### src/rtl/jericalla_pkg.sv
// Shared types for the Buffer1 -> Demux -> {ALU, Buffer2} path: destination tag
// (identical to the demux op encoding) and scheduler state encoding.
package jericalla_pkg;

  typedef enum logic {
    DST_ALU  = 1'b0,
    DST_BUF2 = 1'b1
  } dst_e;

  typedef enum logic {
    S_IDLE = 1'b0,
    S_SEND = 1'b1
  } sched_state_e;

  localparam int unsigned WAIT_W = 8;

  // Number of sink legs, indexed by dst_e.
  localparam int unsigned NUM_DST = 2;

endpackage

### src/rtl/sat_counter.sv
// Saturating up-counter: increments on inc and holds at all-ones.
module sat_counter #(
  parameter int unsigned CNT_W = 16
) (
  input  logic             clk,
  input  logic             rst_n,
  input  logic             inc,
  output logic [CNT_W-1:0] count
);

  logic [CNT_W-1:0] count_reg;
  logic [CNT_W-1:0] count_next;

  always_comb begin
    count_next = count_reg;
    if (inc && (count_reg != {CNT_W{1'b1}})) begin
      count_next = count_reg + 1'b1;
    end
  end

  always_ff @(posedge clk or negedge rst_n) begin
    if (!rst_n) begin
      count_reg <= '0;
    end else begin
      count_reg <= count_next;
    end
  end

  assign count = count_reg;

endmodule

### src/rtl/demux_sched.sv
// Sequencing controller feeding the demux Q1/op inputs with a bounded-wait abort.
// Optional delivered-word statistics are built when DEMUX_SCHED_STATS_EN is defined.
module demux_sched
  import jericalla_pkg::*;
#(
  parameter int unsigned DATA_W  = 32,
  parameter int unsigned TIMEOUT = 15,
  parameter int unsigned CNT_W   = 16
) (
  input  logic              clk,
  input  logic              rst_n,
  input  logic              in_valid,
  input  logic [DATA_W-1:0] in_data,
  input  logic              in_op,
  output logic              in_ready,
  output logic [DATA_W-1:0] q1,
  output logic              op,
  output logic              alu_valid,
  input  logic              alu_ready,
  output logic              buf2_valid,
  input  logic              buf2_ready,
  output logic              busy,
  output logic              timeout_err,
  input  logic              err_clr
`ifdef DEMUX_SCHED_STATS_EN
  ,
  output logic [CNT_W-1:0]  alu_count,
  output logic [CNT_W-1:0]  buf2_count
`endif
);

  localparam logic [WAIT_W-1:0] WAIT_LIMIT = WAIT_W'(TIMEOUT);

  sched_state_e      state_reg, state_next;
  logic [DATA_W-1:0] q1_reg, q1_next;
  dst_e              op_reg, op_next;
  logic [WAIT_W-1:0] wait_cnt_reg, wait_cnt_next;
  logic              timeout_err_reg, timeout_err_next;

  logic              sel_ready;
  logic              abort;
  logic [NUM_DST-1:0] deliver;

  assign sel_ready = (op_reg == DST_BUF2) ? buf2_ready : alu_ready;

  always_comb begin
    state_next    = state_reg;
    q1_next       = q1_reg;
    op_next       = op_reg;
    wait_cnt_next = wait_cnt_reg;
    abort         = 1'b0;
    in_ready      = 1'b0;

    unique case (state_reg)
      S_IDLE: begin
        in_ready = 1'b1;
        if (in_valid) begin
          q1_next       = in_data;
          op_next       = dst_e'(in_op);
          wait_cnt_next = '0;
          state_next    = S_SEND;
        end
      end

      S_SEND: begin
        in_ready = sel_ready;
        if (sel_ready) begin
          wait_cnt_next = '0;
          if (in_valid) begin
            q1_next = in_data;
            op_next = dst_e'(in_op);
          end else begin
            q1_next    = '0;
            op_next    = DST_ALU;
            state_next = S_IDLE;
          end
        end else if (wait_cnt_reg + 1'b1 == WAIT_LIMIT) begin
          // Stalled sink: drop the word without bumping the counter.
          abort      = 1'b1;
          q1_next    = '0;
          op_next    = DST_ALU;
          state_next = S_IDLE;
        end else begin
          wait_cnt_next = wait_cnt_reg + 1'b1;
        end
      end

      default: begin
        state_next = S_IDLE;
      end
    endcase
  end

  // Abort outranks a clear arriving in the same cycle.
  always_comb begin
    timeout_err_next = timeout_err_reg;
    if (abort) begin
      timeout_err_next = 1'b1;
    end else if (err_clr) begin
      timeout_err_next = 1'b0;
    end
  end

  always_ff @(posedge clk or negedge rst_n) begin
    if (!rst_n) begin
      state_reg       <= S_IDLE;
      q1_reg          <= '0;
      op_reg          <= DST_ALU;
      wait_cnt_reg    <= '0;
      timeout_err_reg <= 1'b0;
    end else begin
      state_reg       <= state_next;
      q1_reg          <= q1_next;
      op_reg          <= op_next;
      wait_cnt_reg    <= wait_cnt_next;
      timeout_err_reg <= timeout_err_next;
    end
  end

  assign q1          = q1_reg;
  assign op          = op_reg;
  assign busy        = (state_reg == S_SEND);
  assign alu_valid   = busy && (op_reg == DST_ALU);
  assign buf2_valid  = busy && (op_reg == DST_BUF2);
  assign timeout_err = timeout_err_reg;

  assign deliver[DST_ALU]  = alu_valid && alu_ready;
  assign deliver[DST_BUF2] = buf2_valid && buf2_ready;

`ifdef DEMUX_SCHED_STATS_EN
  logic [CNT_W-1:0] counts [NUM_DST];

  for (genvar gi = 0; gi < NUM_DST; gi++) begin : g_stats
    sat_counter #(
      .CNT_W(CNT_W)
    ) u_cnt (
      .clk  (clk),
      .rst_n(rst_n),
      .inc  (deliver[gi]),
      .count(counts[gi])
    );
  end

  assign alu_count  = counts[DST_ALU];
  assign buf2_count = counts[DST_BUF2];
`else
  // Without statistics the delivery strobes have no consumer.
  logic unused_deliver;
  assign unused_deliver = ^deliver;
`endif

endmodule

### config.mk
export PLATFORM = asap7
export DESIGN_NAME = demux_sched
export DESIGN_NICKNAME = d
export VERILOG_FILES = /design/src/rtl/jericalla_pkg.sv /design/src/rtl/sat_counter.sv /design/src/rtl/demux_sched.sv
export SDC_FILE = /design/constraint.sdc
export NUM_CORES = 1
export LEC_CHECK = 0
export ABC_CLOCK_PERIOD_IN_PS = 618
export BUFFER_PORTS_ARGS = -buffer_cell BUFx2_ASAP7_75t_R
export CAP_MARGIN = 20
export CORE_ASPECT_RATIO = 0.6
export CORE_UTILIZATION = 45
export CORNER = WC
export DETAILED_ROUTE_END_ITERATION = 10
export PLACE_DENSITY = 0.81
export REMOVE_ABC_BUFFERS = 1
export SYNTH_ARGS = -nofsm -noshare
export SYNTH_HDL_FRONTEND = slang
export SYNTH_SLANG_ARGS = --single-unit
### constraint.sdc
# times in ps, capacitances in fF
create_clock -name clk -period 618 [get_ports clk]
set_input_delay 30.9 -clock clk [delete_from_list [all_inputs] [get_ports clk]]
set_output_delay 30.9 -clock clk [all_outputs]
set_load 0.5 [all_outputs]
== Word-level counts from Yosys, hierarchy flattened ==
Index checks and enable logic that the tools add are counted.

* Register bits after elaboration: 43
* Input port bits: 39
* Output and inout port bits: 38
* Word-level logic and storage cells: 42

* $add $sub $neg: 1
* Eq/ne operators: 4
* Muxes and demuxes: 25
* Bitwise operators: 2
* Reduce and logical (&&, ||, !) cells: 5

{| class="wikitable"
|+ Operators by type and width
! kind !! count
|-
| 32-bit 2-to-1 mux || 4
|-
| 32-bit one-hot mux with 2 select lines || 1
|-
| 8-bit 2-to-1 mux || 3
|-
| 8-bit one-hot mux with 2 select lines || 1
|-
| 1-bit 2-to-1 mux || 13
|-
| 8-bit by 1-bit adder with 8-bit output (second input constant) || 1
|-
| 8-bit by 4-bit equality test with 1-bit output (second input constant) || 1
|-
| 1-bit one-hot mux with 2 select lines || 3
|-
| 2-bit AND reduction || 2
|-
| 3-bit by 1-bit inequality test with 1-bit output (second input constant) || 1
|-
| 3-bit inequality test (second input constant) || 1
|-
| 1-bit logical AND || 2
|-
| 2-bit inequality test (second input constant) || 1
|-
| 1-bit inverter || 2
|-
| 2-bit nonzero test || 1
|}

== Longest topological paths before layout ==
* Depth in word-level cells: 6
* Gate-level depth with buffers: 8

== Least setup slack after synthesis ==
Ideal clock, no wire load.

* Path type: reg-to-reg
* Start point: reg op_reg, in the netlist op
* End point: reg op_reg, in the netlist op
* Arrival: 419.4 ps
* Required time: 584.1 ps
* Path slack: 164.7 ps
* Cell stages (with the launch flop): 9
* Period minus slack after synthesis: 453.3 ps
* Cell sequence: DFFASRHQNx1 > AND2x2 > AOI211x1 > INVx3 > AO21x2 > BUFx6f > NAND2x2 > BUFx6f > AO21x2

* Cells in the longest elaborated chain, start to end: 3
* Elaborated cells between the ends (all ways): 5
* Those cells by class: eq/ne: 1; mux: 3; reduce/logical: 1

{| class="wikitable"
|+ Ends and longest elaborated chain
! item !! RTL line !! RTL
|-
| start, declared || demux_sched.sv:36 || <nowiki>dst_e op_reg, op_next;</nowiki>
|-
| start signal, assigned || demux_sched.sv:114 || <nowiki>op_reg <= op_next;</nowiki>
|-
| 1-bit 2-to-1 mux (*) || demux_sched.sv:44 || <nowiki>assign sel_ready = (op_reg == DST_BUF2) ? buf2_ready : alu_ready;</nowiki>
|-
| 1-bit 2-to-1 mux or 3-bit by 1-bit inequality test with 1-bit output (tied branches) || - ||
|-
| 1-bit one-hot mux with 2 select lines or 2-bit AND reduction (tied branches) || - ||
|}

Every way passes the cells marked *; elsewhere a longest branch is shown, timed or not.
A chain may end at the register's enable or synchronous reset.

== Worst setup path after layout ==
* Start point: reg op_reg, in the netlist op
* End point: reg q1_reg[9], in the netlist q1[9]

* Cells in the longest elaborated chain, start to end: 3
* Elaborated cells between the ends (all ways): 5
* Those cells by class: eq/ne: 1; mux: 3; reduce/logical: 1

{| class="wikitable"
|+ Ends and longest elaborated chain
! item !! RTL line !! RTL
|-
| 1-bit 2-to-1 mux (*) || demux_sched.sv:44 ||
|-
| 32-bit 2-to-1 mux or 3-bit by 1-bit inequality test with 1-bit output (tied branches) || - ||
|-
| 32-bit one-hot mux with 2 select lines or 2-bit AND reduction (tied branches) || - ||
|-
| end signal, assigned || demux_sched.sv:113 || <nowiki>q1_reg <= q1_next;</nowiki>
|-
| end, declared || demux_sched.sv:35 || <nowiki>logic [DATA_W-1:0] q1_reg, q1_next;</nowiki>
|}

Marks and branches as above.

==> out/qor.yml <==
outcome:
  status: "finished clean"
yosys:
  synth_area_leaders: "DFFASRHQNx1 (51%), AND4x1 (11%), AO21x2 (9.9%)"
  synth.distinct_cells: 29
  yosysWarnings: 1
  ys_seq_elements: 43
  synth_top_cells_by_count: "DFFASRHQNx1 (43), INVx1 (41), AND4x1 (33)"
  synth_top_area_share_pct: 51.1
  synth.most_common_cell: "DFFASRHQNx1"
  synth_cells: 221
  async_flop_share_pct: 100
  synth_area_um2: 31.9
  synth.avg_cell_area_um2: 0.144
  seq_area_frac_synth_pct: 51.1
  synth_flop_cell: "DFFASRHQNx1"
  yosys.area.top_type: "DFFASRHQNx1"
cells_and_area:
  multi_input_area_um2: 11.9
  syn2layout_area_growth_pct: 34.5
  insertedDiodeCount: 0
  drive_gt1_share_pct: 46.9
  fin_area_um2: 42.9
  largest_reg_flops: 32
  fillers: 352
  layout.nets: 408
  layout.area.seq_um2: 16.3
global_route:
  grt_max_degree: 34
  grt_usage_pct: 8.39
  grt_pass1_vias: 2495
  grt_pass1_wl_um: 1160
  grt.overflow.total: 0
timing:
  period_share_pct: 86.6
  grt_setup_unrepaired: "false"
  skew_ps: 5.74
  slew_viol_final: 0
  hold_violations: 0
  fin_tns_setup_ps: 0
  max_freq_ghz: 1.87
  worstMarginPinSlew_ps: 196
  min_period_ps: 535
  relSlewSlack_pct: 38.7
  finalSetupViolations: 0
critical_path:
  reg2reg_setup_slack_ps: 83
  crit_arrival_ps: 591
  cp.required_ps: 674
  end_kind: "register"
  path_class: "register to register"
  worstPathMaxFanout: 33
  start_kind: "register"
placed_design:
  gp_congestion: 0.545
  place_hpwl_um: 536
  dpl-instance-area_um2: 39.2
  port_buffers: 76
power_and_ir_drop:
  ir_worst_vdd_uv: 3820
  p_clk_share_pct: 17.8
  p_switching_uw: 78.2
  power_leakage_uw: 0.428
  pwr-share-seq_pct: 38.7
  power.density_nw_per_um2: 5360
  internal_power_uw: 151
  power_frac_comb_pct: 43.6
  switching_share_pct: 34.0
floorplanning:
  core_um2: 67.1
  rows: 23
  dieHeight_um: 8.52
  boundaryPins: 77
  initial_core_util_pct: 47.5
  die_width_um: 12.9
  fp.dieArea_um2: 110
routing:
  via_per_inst: 6.27
  routedWlPerCell_um: 1.73
  wirelength_um: 716
  drcViolationCount: 0
  dr.first_iter.drc_count: 17
  num_vias: 2600
  firstDrtPassIters: 3
  postRouteAntennaNets: 0
cts:
  clk_latency_ps: 82
  tritoncts: "built"
  cts_buffers: 5
  postCtsResizedCells: 0
  htreeDepth: 2
  cts_buffer_depth: 2
  cts.sinks: 43
  clkTransAtPathRegs_ps: 36
  clock-root-buffer: "BUFx4"
flow_run:
  drv_cap: 0
min_path:
  hp-class: "input port to asynchronous set/reset pin"
## worst paths after layout
kind | endpoint | startpoint | cells after the start
max in group asynchronous | q1[9]$_DFFE_PN0P_ | rst_n | 3
min in group clk | busy$_DFF_PN0_ | in_valid | 3
hold / removal | q1[2]$_DFFE_PN0P_ | rst_n | 2
setup reg to reg | q1[9]$_DFFE_PN0P_ | op$_DFFE_PN0P_ | 6
hold reg to reg | q1[26]$_DFFE_PN0P_ | q1[26]$_DFFE_PN0P_ | 2
setup / recovery | q1[9]$_DFFE_PN0P_ | op$_DFFE_PN0P_ | 6
## layout by cell type, fill, tap and decap left out
cell type | netlist | layout
INVx1 | 41 | 41
OAI21x1 | 4 | 4
NAND2x2 | 1 | 1
AND2x2 | 3 | 3
OR2x2 | 2 | 2
BUFx8 | 0 | 1
AO21x2 | 31 | 31
NOR3x1 | 2 | 2
INVx3 | 1 | 1
OA211x2 | 1 | 1
BUFx10 | 0 | 1
BUFx4 | 0 | 5
AOI211x1 | 1 | 1
OR5x1 | 2 | 2
AO21x1 | 7 | 7
OR3x1 | 2 | 2
OA21x2 | 5 | 5
INVx2 | 1 | 1
AOI21x1 | 1 | 1
BUFx3 | 1 | 2
DFFASRHQNx1 | 43 | 43
AND5x1 | 1 | 1
AND3x1 | 2 | 2
AO32x1 | 2 | 2
XNOR2x2 | 2 | 2
TIEHIx1 | 1 | 43
OAI22x1 | 2 | 2
BUFx2 | 15 | 117
NAND2x1 | 6 | 6
NOR2x1 | 4 | 4
AND4x1 | 33 | 33
## metal layers
metal  vias up  GRT usage, %  wire length [um]
M1         993             -                 -
M5           0          1.45                22
M2        1358          19.4               259
M4          32          5.70               126
M3         217          14.8               307
M6           0             0                 0
M7           -             0                 0
## cells by family (layout without fill, tap and decap cells)
group	count (synthesis)	in the layout	share of synthesized area, %
compound gates	54	54	17.8
xor+xnor	2	2	1.01
buf+inv	63	169	11.6
flops	43	43	51.1
other cells	1	43	0.137
simple gates	58	58	18.3
## final cells by class
class | instances | area share [%]
Inverter | 43 | 4.49
Timing Repair Buffer | 119 | 20.3
Multi-Input combinational cell | 114 | 27.6
Tap cell | 46 | 3.13
Tie cell | 43 | 4.38
Sequential cell | 43 | 38.0
Clock buffer | 7 | 2.07
## critical path, stage by stage, from the launching register on
cell         delay [ps]
DFFASRHQNx1         117
AND2x2               50
AOI211x1             67
INVx3                36
AO21x2               69
NAND2x2              97
AO21x2               64
## power by group through the flow
| stage | sequential [uW] | combinational (uW) | clock (uW) |
|---|---|---|---|
| floorplan | 89.8 | 61.8 | 0 |
| global placement | 89.7 | 96.5 | 0 |
| detailed placement | 90.3 | 97.2 | 0 |
| CTS | 88.9 | 101 | 41.0 |
| global route | 89.8 | 106 | 43.2 |
| finish | 88.9 | 100 | 40.8 |
## through the flow
stage          std cells  power [uW]  worst slack [ps]  utilization [%]  hold slack, ps
3_3_place_gp         370         186              98.0             58.5            47.4
3_5_place_dp         370         188              88.8             58.5            47.9
6_report             415         230              82.6             64.0            1.26
5_1_grt              415         239              61.7             64.0            3.83
4_1_cts              414         231              87.1             63.8           0.803
2_1_floorplan        243         152              74.3                -            2.65
## timing repair
action                                 in CTS  in global routing
endpoints found under the hold margin      62                  1
setup buffers                               0                  0
hold buffers                               37                  1
Power figures use the tool's default switching activity.
